==> src/rtl/argmax_sequencer.sv <==
// rtl/argmax_sequencer.sv - streaming argmax over one frame of signed class scores
//
// Purpose: accepts VALUES signed scores per frame over a valid/ready stream,
// tracks the running maximum and its index, and presents the winning index and
// score as a registered result. The result is held until the consumer accepts it.
// Optional macro ARGMAX_MARGIN_EN adds m_margin, which is max minus second-best.
//
// Ports:
//   clk, rst_n    clock (rising edge) and asynchronous active-low reset
//   clear         synchronous abort: drops the current frame and any pending result
//   s_valid/s_ready/s_data/s_last   score stream in (s_data is signed)
//   m_valid/m_ready                 result handshake
//   m_index, m_score, m_error       winning index, winning score, frame-length error
//   busy          high while a frame is being accumulated
//   m_margin      (ARGMAX_MARGIN_EN only) max minus second-best, unsigned DATA_SIZE+1 bits
module argmax_sequencer #(
  parameter int VALUES    = 3,
  parameter int DATA_SIZE = 8,
  parameter int IDX_W     = (VALUES > 1) ? $clog2(VALUES) : 1
) (
  input  logic                 clk,
  input  logic                 rst_n,
  input  logic                 clear,
  input  logic                 s_valid,
  output logic                 s_ready,
  input  logic [DATA_SIZE-1:0] s_data,
  input  logic                 s_last,
  output logic                 m_valid,
  input  logic                 m_ready,
  output logic [IDX_W-1:0]     m_index,
  output logic [DATA_SIZE-1:0] m_score,
  output logic                 m_error,
  output logic                 busy
`ifdef ARGMAX_MARGIN_EN
  ,
  output logic [DATA_SIZE:0]   m_margin
`endif
);

  localparam int CNT_W = IDX_W + 1;
  localparam logic [CNT_W-1:0] LAST_POS = CNT_W'(VALUES - 1);

  typedef enum logic [1:0] {
    ST_IDLE  = 2'd0,
    ST_ACCUM = 2'd1,
    ST_DONE  = 2'd2
  } state_t;

  state_t                       state_q, state_d;
  logic [CNT_W-1:0]             cnt_q, cnt_d;
  logic signed [DATA_SIZE-1:0]  max_q, max_d;
  logic [IDX_W-1:0]             idx_q, idx_d;
  logic                         err_q, err_d;

`ifdef ARGMAX_MARGIN_EN
  logic signed [DATA_SIZE-1:0]  sec_q, sec_d;
  logic                         has_sec_q, has_sec_d;
  logic [DATA_SIZE:0]           margin_q, margin_d;
`endif

  logic                         accept;
  logic [CNT_W-1:0]             pos;
  logic                         at_end;
  logic                         take;
  logic signed [DATA_SIZE-1:0]  s_score;

  assign s_score = $signed(s_data);

  // Handshake-facing outputs are pure decodes of the state register.
  assign s_ready = (state_q != ST_DONE);
  assign m_valid = (state_q == ST_DONE);
  assign busy    = (state_q == ST_ACCUM);
  assign m_index = idx_q;
  assign m_score = max_q;
  assign m_error = err_q;
`ifdef ARGMAX_MARGIN_EN
  assign m_margin = margin_q;
`endif

  // Position of the beat currently presented; the first beat of a frame is 0.
  assign pos    = (state_q == ST_IDLE) ? '0 : cnt_q;
  assign at_end = (pos == LAST_POS);
  assign accept = s_valid && s_ready;
  // The first beat always seeds the maximum; later beats need a strict win so
  // ties keep the lower index.
  assign take   = (state_q == ST_IDLE) || (s_score > max_q);

  always_comb begin
    state_d = state_q;
    cnt_d   = cnt_q;
    max_d   = max_q;
    idx_d   = idx_q;
    err_d   = err_q;
`ifdef ARGMAX_MARGIN_EN
    sec_d     = sec_q;
    has_sec_d = has_sec_q;
    margin_d  = margin_q;
`endif

    if (clear) begin
      state_d = ST_IDLE;
      cnt_d   = '0;
      err_d   = 1'b0;
`ifdef ARGMAX_MARGIN_EN
      has_sec_d = 1'b0;
`endif
    end else begin
      case (state_q)
        ST_IDLE, ST_ACCUM: begin
          if (accept) begin
            if (take) begin
              max_d = s_score;
              idx_d = IDX_W'(pos);
            end
            cnt_d = pos + CNT_W'(1);
`ifdef ARGMAX_MARGIN_EN
            if (state_q == ST_IDLE) begin
              has_sec_d = 1'b0;
            end else if (take) begin
              // Displaced maximum becomes the runner-up.
              sec_d     = max_q;
              has_sec_d = 1'b1;
            end else if (!has_sec_q || (s_score > sec_q)) begin
              // A tie with max lands here too, which gives a zero margin.
              sec_d     = s_score;
              has_sec_d = 1'b1;
            end
`endif
            if (s_last || at_end) begin
              state_d = ST_DONE;
              // Early last or missing last: the two flags disagree exactly on error.
              err_d   = s_last ^ at_end;
`ifdef ARGMAX_MARGIN_EN
              margin_d = has_sec_d
                       ? ({max_d[DATA_SIZE-1], max_d} - {sec_d[DATA_SIZE-1], sec_d})
                       : '0;
`endif
            end else begin
              state_d = ST_ACCUM;
            end
          end
        end
        ST_DONE: begin
          if (m_ready) begin
            state_d = ST_IDLE;
            cnt_d   = '0;
          end
        end
        default: begin
          state_d = ST_IDLE;
          cnt_d   = '0;
        end
      endcase
    end
  end

  always_ff @(posedge clk or negedge rst_n) begin
    if (!rst_n) begin
      state_q <= ST_IDLE;
      cnt_q   <= '0;
      max_q   <= '0;
      idx_q   <= '0;
      err_q   <= 1'b0;
`ifdef ARGMAX_MARGIN_EN
      sec_q     <= '0;
      has_sec_q <= 1'b0;
      margin_q  <= '0;
`endif
    end else begin
      state_q <= state_d;
      cnt_q   <= cnt_d;
      max_q   <= max_d;
      idx_q   <= idx_d;
      err_q   <= err_d;
`ifdef ARGMAX_MARGIN_EN
      sec_q     <= sec_d;
      has_sec_q <= has_sec_d;
      margin_q  <= margin_d;
`endif
    end
  end

endmodule

==> config.mk <==
export PLATFORM = asap7
export DESIGN_NAME = argmax_sequencer
export DESIGN_NICKNAME = d
export VERILOG_FILES = /design/src/rtl/argmax_sequencer.sv
export SDC_FILE = /design/constraint.sdc
export NUM_CORES = 1
export LEC_CHECK = 0
export ABC_AREA = 0
export BUFFER_PORTS_ARGS = -buffer_cell BUFx2_ASAP7_75t_R
export CAP_MARGIN = 10
export CELL_PAD_IN_SITES_DETAIL_PLACEMENT = 1
export CELL_PAD_IN_SITES_GLOBAL_PLACEMENT = 1
export CORE_MARGIN = 1
export CORE_UTILIZATION = 47
export CORNER = BC
export DETAILED_ROUTE_END_ITERATION = 6
export PLACE_DENSITY_LB_ADDON = 0.25
export SETUP_SLACK_MARGIN = 20.0
export SYNTH_ARGS = -nofsm -noshare
export SYNTH_HDL_FRONTEND = slang
export SYNTH_SLANG_ARGS = --single-unit
==> constraint.sdc <==
# times in ps, capacitances in fF
create_clock -name clk -period 630 [get_ports clk]
set_clock_uncertainty 10 [all_clocks]
set_input_delay 126 -clock clk [delete_from_list [all_inputs] [get_ports clk]]
set_output_delay 126 -clock clk [all_outputs]
set_load 10 [all_outputs]
==> results of run 1 <==
## cells in the mapped netlist
master | number | share of area
INVx1 | 18 | 0.046
DFFASRHQNx1 | 16 | 0.35
OA21x2 | 10 | 0.060
AO211x2 | 8 | 0.11
NAND2x1 | 7 | 0.036
AOI21x1 | 6 | 0.041
AND2x2 | 5 | 0.026
XOR2x1 | 5 | 0.051
AO32x1 | 4 | 0.027
AND4x1 | 3 | 0.018
AO21x1 | 3 | 0.015
OR2x2 | 3 | 0.015
AO22x1 | 2 | 0.015
AO22x2 | 2 | 0.017
AOI211x1 | 2 | 0.020
BUFx3 | 2 | 0.010
BUFx4f | 2 | 0.014
INVx2 | 2 | 0.0068
OAI21x1 | 2 | 0.014
OR3x1 | 2 | 0.010
AND2x4 | 1 | 0.0085
AND3x1 | 1 | 0.0051
AND4x2 | 1 | 0.0068
AND5x2 | 1 | 0.017
AOI22x1 | 1 | 0.0085
MAJx2 | 1 | 0.0077
NAND3x1 | 1 | 0.0094
OA211x2 | 1 | 0.0068
OA22x2 | 1 | 0.0085
OAI22x1 | 1 | 0.0085
OR4x1 | 1 | 0.0060
TIEHIx1 | 1 | 0.0026
## flip-flops by register name (all words and copies together) (netlist names)
signal / flops
m_score: 8
m_index: 2
cnt_q: 3
m_error: 1
state_q: 2
## cell usage in the layout (no fill, tap or decap), drive strengths merged
master | Yosys | routed
AND4 | 4 | 4
MAJ | 1 | 1
AO22 | 4 | 4
TIEHI | 1 | 16
NAND3 | 1 | 1
BUF | 4 | 31
AOI22 | 1 | 1
DFFASRHQN | 16 | 16
AND3 | 1 | 1
OAI21 | 2 | 2
AND2 | 6 | 6
OAI22 | 1 | 1
AND5 | 1 | 1
AOI211 | 2 | 2
OA22 | 1 | 1
OR4 | 1 | 1
OR2 | 3 | 3
AOI21 | 6 | 6
INV | 20 | 20
AO21 | 3 | 3
OA21 | 10 | 10
OR3 | 2 | 2
AO211 | 8 | 8
OA211 | 1 | 1
AO32 | 4 | 4
NAND2 | 7 | 7
XOR2 | 5 | 5
## logic make-up after synthesis
| family | count (synthesis) |
|---|---|
| compound gates | 43 |
| xor+xnor | 5 |
| simple gates | 26 |
| fa+ha+maj | 1 |
| buf+inv | 24 |
| other cells | 1 |
| flops | 16 |
## routing by layer
| metal | GRT usage | vias to the layer above |
|---|---|---|
| M7 | 0 | - |
| M6 | 0 | 0 |
| M5 | 0.02974 | 0 |
| M4 | 0.02329 | 19 |
| M3 | 0.1266 | 66 |
| M2 | 0.1451 | 683 |
| M1 | - | 468 |
## area by class of cell
| class | count | area (µm²) | area share |
|---|---|---|---|
| sequential | 16 | 6.065 | 0.2885 |
| multi-input combinational | 75 | 9.710 | 0.4619 |
| tie | 16 | 0.6998 | 0.03329 |
| clock buffer | 4 | 0.3937 | 0.01872 |
| inverter | 20 | 0.9040 | 0.04300 |
| tap | 44 | 1.283 | 0.06103 |
| timing repair buffer | 27 | 1.968 | 0.09362 |
## power by group
part / total, W / switching (W) / internal, W
clock: 0.0000263 / 0.0000127 / 0.0000136
combinational: 0.000144 / 0.0000850 / 0.0000593
sequential: 0.0000670 / 0.0000166 / 0.0000504
## worst max-delay path, cell delays in order (launching register included)
cell and delay [ps]:
DFFASRHQNx1 73, INVx1 19, NAND2x1 14, INVx1 7
BUFx2 25
## path summary, 6_finish.rpt
path,endpoint,slack (ps),start,cells past startpoint
worst max-delay path,m_valid,322,state_q[1],4
worst min-delay path,m_index[0],29,m_index[0],1
worst max register to register,m_index[1],391,m_score[6],5
worst min register to register,m_index[0],29,m_index[0],1
max in group asynchronous,state_q[1],511,rst_n,1
min in group asynchronous,cnt_q[2],87,rst_n,1
## metrics by stage
| step | area [µm²] | instances | utilization | setup slack (ps) |
|---|---|---|---|---|
| CTS | 21.02 | 202 | 0.5905 | 322.0 |
| global route | 21.02 | 202 | 0.5905 | 315.1 |
| global placement | 20.63 | 198 | 0.5794 | 311.4 |
| finish | 21.02 | 202 | 0.5905 | 322.0 |
| floorplan | 17.79 | 131 | - | 351.2 |
| detailed placement | 20.63 | 198 | 0.5794 | 308.1 |
==> summary.txt, run 1 <==
Synthesis
  – YS warnings: 1
  – Register area share after synthesis: 0.3540
  – Compound-cell area share of the yosys netlist: 0.3506
  – Largest family of logic cells by synthesized area: compound AO/OA/AOI/OAI gates
  – Synth cell types: 32
  – Yosys reg bits: 16
  – Adder-Cell Fraction of Synth Area: 0.007660
  – Average instance area after synthesis: 0.1477 µm²
  – Simple-gate area share of the yosys netlist: 0.1574
  – Cell count after synthesis: 116
  – Mapped Area: 17.13 µm²
  – Post-synthesis xor/xnor area fraction: 0.05106

Detailed routing
  – Antenna viol nets, final: 0
  – Remaining DRCs: 0
  – Pre-antenna DRT Iters: 2
  – DR iter-0 viols: 25
  – Routed M2 length: 125 µm
  – M4 WL: 27 µm
  – Top sig layer: M5
  – Routed Wire Length: 330 µm
  – DR WL M3: 158 µm
  – Routed len/inst: 1.634 µm
  – Via count: 1236
  – Vias/cell: 6.119

Worst setup path
  – Crit start category: register
  – Data arrival, critical path: 172 ps
  – Setup CP Type: register to output pin
  – Setup crit end kind: output pin
  – Required @ worst endpoint: 494 ps
  – Critical-path maximum fanout: 12

STA
  – Max Clk Rate: 3.247 GHz
  – Final TNS setup: 0 ps
  – Final Hold Vio Count: 0
  – Final worst-path cycle share: 0.4888
  – Max Slew Vio Count: 0
  – Worst slew margin: 0.7711
  – Post-layout min period: 308.0 ps
  – RSZ-0062 raised after global routing: no
  – Setup violations, final: 0
  – WHS: 28.81 ps
  – Worst-Margin Slew: 73.24 ps

Power
  – Tot Pwr: 0.0002375 W
  – Leakage: 9.759 nW
  – PwrDens: 11300 nW/µm²
  – Peak supply drop: 0.001891 V

Clock tree
  – Post-CTS Resized: 0
  – Clock sinks: 16
  – H-tree Lvls: 1
  – CTS tree: built
  – Clock root buffer: BUFx2
  – Clock transition at path regs: 21 ps
  – CTS Buf Count: 3
  – Clock Latency Late Sink: 33 ps
  – Hold_buf cts: 0
  – Max Buffers Root-to-Sink: 2
  – Post-CTS Setup Repair Bufs: 0

Cells and area
  – # diodes: 0
  – P&R area growth vs syn: 22.73%
  – Fin nets: 173
  – Fillers: 272
  – Share of layout cells above drive strength 1: 0.4241

GRT
  – First-pass GRT wire length: 553 µm
  – Largest net degree at the start of global routing: 17
  – Number of global-route vias before repair: 1278
  – Remaining global-route overflow: 0
  – GRT Util Overall: 0.06594

Hold path
  – HP Class: register to register

Floorplanning
  – # IOs: 28
  – Die Y: 8.037 µm
  – Core Rows: 22
  – DIE AREA: 64.59 µm²
  – Die X: 8.037 µm
  – Starting Density: 0.4812
  – Core Box Area: 35.60 µm²

Run
  – Max-cap viol count: 0

Run status
  – Status: complete, no violations

Place
  – Final GP Congestion: 0.4862
  – Detailed placement HPWL: 267.6 µm
  – Port bufs: 27
(Power assumes the default switching activity.)
==> run 2: changes to the inputs <==
ABC_AREA = 1   (was 0)
CORE_UTILIZATION = 40   (was 47)
clock period = 250 ps   (was 630 ps; I/O delays follow)
==> summary.txt, run 2 <==
Synthesis
  – Synth top cells by count: 33 x INVx1, 21 x NOR2x1, 17 x NAND2x1, 17 x OAI21x1, 16 x DFFASRHQNx1
  – Mapped Area: 22.03 µm²
  – Most area-hungry cell type in the Yosys netlist: DFFASRHQNx1
  – Cell count after synthesis: 175
  – Ys flop type: DFFASRHQNx1
  – Top-count cell post-synth: INVx1
  – Post-synth ARST share: 1.000
  – Area share of the leading cell type in the synthesized netlist: 0.2753
  – Average instance area after synthesis: 0.1259 µm²
  – Yosys reg bits: 16
  – Register area share after synthesis: 0.2753
  – Synth cell types: 25
  – Top cells by area, synth: DFFASRHQNx1 28%, OAI21x1 9.0%, NOR2x1 8.3%, NAND2x2 7.9%, NAND3x1 7.3%
  – YS warnings: 1

Floorplanning
  – Die Y: 9.421 µm
  – Core Box Area: 53.54 µm²
  – # IOs: 28
  – Core Rows: 27
  – DIE AREA: 88.76 µm²
  – Die X: 9.421 µm
  – Starting Density: 0.4115

Cells and area
  – Share of layout cells above drive strength 1: 0.2917
  – Post-Layout Cell Count: 270
  – Max reg flops: 8
  – Most frequent cells in the layout: 33 x INVx1, 30 x BUFx2, 21 x NOR2x1, 17 x NAND2x1, 17 x OAI21x1
  – Fin nets: 231
  – Commonest non-fill, non-tap cell in the layout: INVx1
  – Fillers: 396
  – # diodes: 0
  – P&R area growth vs syn: 18.53%

Clock tree
  – Clock root buffer: BUFx2
  – CTS tree: built
  – H-tree Lvls: 1
  – Clock Latency Late Sink: 32 ps
  – Clock sinks: 16
  – Max Buffers Root-to-Sink: 2
  – CTS Buf Count: 3
  – Clock transition at path regs: 21 ps

Worst setup path
  – RR Startpoint: m_score[6]
  – Reg2Reg Setup Slack: 40 ps
  – Crit start category: register
  – Critical-path maximum fanout: 3
  – Required @ worst endpoint: 190 ps
  – Data arrival, critical path: 151 ps
  – Worst-case reg-to-reg path depth: 10
  – FF-to-FF End: m_score[7]
  – Setup crit end kind: output pin
  – Setup CP Type: register to output pin

GRT
  – GRT Util Overall: 0.06097
  – Largest net degree at the start of global routing: 17
  – First-pass GRT wire length: 693 µm
  – Number of global-route vias before repair: 1550
  – Remaining global-route overflow: 0

Detailed routing
  – DR iter-0 viols: 3
  – Routed len/inst: 1.544 µm
  – Pre-antenna DRT Iters: 3
  – Vias/cell: 5.493
  – Antenna viol nets, final: 0
  – Routed Wire Length: 417 µm
  – Remaining DRCs: 0
  – Via count: 1483

Place
  – Detailed placement HPWL: 352.1 µm
  – Port bufs: 27
  – Final GP Congestion: 0.5252
  – Dpl cells: 264

STA
  – Setup violations, final: 0
  – WHS: 10.32 ps
  – Final TNS setup: 0 ps
  – Final Hold Vio Count: 0
  – Worst slew margin: 0.7121
  – Post-layout min period: 211.2 ps
  – Final worst-path cycle share: 0.8446
  – Worst-Margin Slew: 92.14 ps
  – Max Clk Rate: 4.736 GHz
  – Max Slew Vio Count: 0
  – RSZ-0062 raised after global routing: no

Power
  – Tot Pwr: 0.0004261 W
  – Peak supply drop: 0.002344 V
  – Leakage: 13.60 nW
  – PwrDens: 16320 nW/µm²

Run
  – Max-cap viol count: 0

Run status
  – Status: complete, no violations

Hold path
  – HP Class: input pin to asynchronous set/reset pin
## run 2: cells by family after synthesis
logic type	after synthesis	synth area share
buffers and inverters	43	0.1138
adders and majority gates	1	0.005956
and+or+nand+nor	69	0.3441
xor gates and xnor gates	10	0.07346
AOI/OAI and AO/OA	35	0.1853
DFF	16	0.2753
other	1	0.001985
## run 2: report_power, final
part	internal [W]	leakage [nW]	switching, W
logic	0.0000897	11.6	0.000163
registers	0.0000875	1.74	0.0000201
clock network	0.0000342	0.283	0.0000320
## run 2: repair_timing
action | 4_1_cts | 5_1_grt
hold endpoints to repair | 0 | 0
hold buffers | 0 | 0
setup endpoints to repair | 0 | 10
setup buffers | 0 | 2
resized for setup | 0 | 0
## run 2: metal layers
metal | vias up | global-route usage | routed length (µm)
M3 | 38 | 0.1405 | 228
M1 | 601 | - | -
M7 | - | 0 | 0
M4 | 25 | 0.01211 | 16
M6 | 0 | 0 | 0
M5 | 0 | 0.02580 | 23
M2 | 819 | 0.1137 | 148
## run 2: stage by stage
stage               area [µm²]  setup WS (ps)    util
global route             26.11          30.98  0.4877
CTS                      25.88          24.22  0.4834
finish                   26.11          38.85  0.4877
floorplan                22.69          31.61       -
global placement         25.49          25.27  0.4760
detailed placement       25.49          22.55  0.4760
## run 2: area by class of cell
cell class | instances | area (µm²) | share of cell area
inverters | 33 | 1.443 | 0.05528
tie cells | 16 | 0.6998 | 0.02680
flip-flops and latches | 16 | 6.065 | 0.2323
repair buffers | 32 | 2.522 | 0.09659
clock buffers | 4 | 0.3937 | 0.01508
multi-input cells | 115 | 13.41 | 0.5137
well taps | 54 | 1.575 | 0.06030
## run 2: critical path, stage by stage, from the launching register on
cell,delay [ps]
DFFASRHQNx1,50
INVx1,18
NOR2x1,14
INVx1,9
BUFx2,26
## run 2: worst max-delay path by stage
stage          startpoint    endpoint
2_1_floorplan  m_score[0]  m_index[0]
3_3_place_gp    s_data[6]  m_score[6]
3_5_place_dp    s_data[6]  m_score[6]
4_1_cts        m_score[6]  m_score[6]
5_1_grt        m_score[1]  m_score[6]
6_report       state_q[0]     s_ready
==> run 3: changes to the inputs <==
clock period = 180 ps   (was 250 ps; I/O delays follow)
==> summary.txt, run 3 (synthesized netlist as in run 2, its figures left out) <==
Cells and area
  – Fillers: 426
  – Share of layout cells above drive strength 1: 0.5219
  – Final Util: 0.6413
  – Post-Layout Cell Count: 328
  – Fin nets: 289
  – Most frequent cells in the layout: 49 x BUFx3, 23 x BUFx6f, 21 x INVx1, 18 x NOR2x1
  – # diodes: 0
  – Commonest non-fill, non-tap cell in the layout: BUFx3
  – P&R area growth vs syn: 55.86%
  – Multi-input gate area: 14.14 µm²
  – Area occupied by registers: 6.065 µm²
  – Max reg flops: 8

Clock tree
  – CTS tree: built
  – Clock sinks: 16
  – Max Buffers Root-to-Sink: 2
  – Clock Latency Late Sink: 33 ps
  – Clock root buffer: BUFx2
  – Clock transition at path regs: 22 ps
  – H-tree Lvls: 1
  – CTS Buf Count: 3

Detailed routing
  – Via count: 1824
  – Routed Wire Length: 578 µm
  – Routed M2 length: 193 µm
  – Routed len/inst: 1.762 µm
  – Vias/cell: 5.561
  – M4 WL: 21 µm
  – DR iter-0 viols: 22
  – Antenna viol nets, final: 0
  – DR WL M3: 338 µm
  – Remaining DRCs: 0
  – Pre-antenna DRT Iters: 3

STA
  – Final worst-path cycle share: 1.157
  – Max Slew Vio Count: 0
  – Worst slew margin: 0.8221
  – Max Clk Rate: 4.804 GHz
  – RSZ-0062 raised after global routing: yes
  – Worst-Margin Slew: 56.94 ps
  – Post-layout min period: 208.2 ps
  – Final Hold Vio Count: 0
  – Setup violations, final: 18
  – Slack of the critical path: -28.18 ps

Worst setup path
  – Worst-case reg-to-reg path depth: 11
  – Setup CP Type: register to register
  – RR Startpoint: m_score[6]
  – Critical-path maximum fanout: 5
  – Crit-path cells: BUFx3 -> NOR2x1 -> NOR2x1 -> INVx1 -> NAND2x1 -> AOI21x1 -> NAND2x1 -> AOI21x1 -> BUFx6f -> OAI21x1 -> NAND2x2
  – FF-to-FF End: m_index[0]
  – Crit start category: register
  – Setup crit end kind: register
  – Worst path slowest cell: DFFASRHQNx1
  – Reg2Reg Setup Slack: -28 ps
  – Required @ worst endpoint: 190 ps
  – Data arrival, critical path: 218 ps
  – CP top delay family: simple AND/OR/NAND/NOR gates
  – Largest stage delay on the critical path: 50 ps
  – WP buf/inv: 3

Run status
  – Failing checks: setup timing
  – Status: finished, violations left

Floorplanning
  – Die X: 9.421 µm
  – DIE AREA: 88.76 µm²
  – Starting Density: 0.4115
  – Die Y: 9.421 µm
  – # IOs: 28
  – Core Rows: 27
  – Core Box Area: 53.54 µm²

Power
  – Leakage: 22.03 nW
  – Peak supply drop: 0.004031 V
  – PwrDens: 22920 nW/µm²

Place
  – Detailed placement HPWL: 411.4 µm
  – Dpl cells: 295
  – Port bufs: 27
  – Final GP Congestion: 0.5265
  – Placement Setup Slack: -28.67 ps

GRT
  – First-pass GRT wire length: 865 µm
  – GRT Util Overall: 0.07781
  – Number of global-route vias before repair: 1909
  – Largest net degree at the start of global routing: 17
  – Remaining global-route overflow: 0

Run
  – Max-cap viol count: 0

Hold path
  – HP Class: input pin to asynchronous set/reset pin
==> run 3: cell types whose count changed in the layout (fill, tap and decap cells not counted), moves of 4 or more <==
| cell | previous run | this run |
|---|---|---|
| INVx1 | 33 | 21 |
| INVx2 | 0 | 4 |
| BUFx6f | 2 | 23 |
| BUFx3 | 3 | 49 |
| BUFx12f | 0 | 4 |
| INVx3 | 0 | 7 |
| BUFx2 | 30 | 17 |
==> run 3: stage by stage <==
step | TNS (ps) | power, W | cell area [µm²] | hold slack, ps
3_3_place_gp | -227.1 | 0.0005533 | 28.90 | 29.19
2_1_floorplan | -172.5 | 0.0004619 | 23.11 | 9.097
5_1_grt | -433.5 | 0.0008113 | 34.34 | 4.877
3_5_place_dp | -284.5 | 0.0005611 | 28.90 | 29.50
6_report | -323.6 | 0.0007870 | 34.34 | 5.637
4_1_cts | -257.5 | 0.0007466 | 32.67 | 7.078
==> run 3: how the worst max path moves through the flow <==
stage,endpoint,cells after the start,slack (ps),start
final,m_index[0],11,-28,m_score[6]
after global routing,m_score[1],11,-35,m_score[6]
after CTS,m_score[7],10,-24,m_score[6]
after detailed placement,m_score[7],11,-29,m_score[6]
after global placement,m_score[3],11,-23,m_score[6]
after floorplan,m_index[0],9,-17,m_score[4]
==> run 3: timing repair <==
| action | in CTS | in global routing |
|---|---|---|
| gates resized for setup | 60 | 18 |
| endpoints found under the setup margin | 30 | 30 |
| setup buffers | 17 | 9 |
| hold buffers | 1 | 0 |
| hold endpoints to repair | 16 | 0 |
| pin swaps | 20 | 13 |
| cloned | 1 | 1 |
==> run 3: layer usage <==
metal,track usage,share of wire,vias to the layer above
M5,0.03116,0.043,0
M6,0,0,0
M2,0.1417,0.33,1007
M4,0.01118,0.036,26
M1,-,-,715
M3,0.1869,0.58,76
M7,0,0,-
==> run 3: area by class of cell <==
class / count / area share
Tie cell: 16 / 0.02038
Tap cell: 54 / 0.04586
Clock buffer: 4 / 0.01146
Multi-Input combinational cell: 115 / 0.4119
Inverter: 33 / 0.05096
Timing Repair Buffer: 90 / 0.2828
Sequential cell: 16 / 0.1766
==> run 3: power by group <==
group	leakage, nW	total (W)	switching (W)	internal (W)
Sequential	1.74	0.000145	0.0000234	0.000121
Combinational	20.0	0.000550	0.000284	0.000266
Clock	0.283	0.0000919	0.0000444	0.0000475
Total	22.0	0.000787	0.000352	0.000435
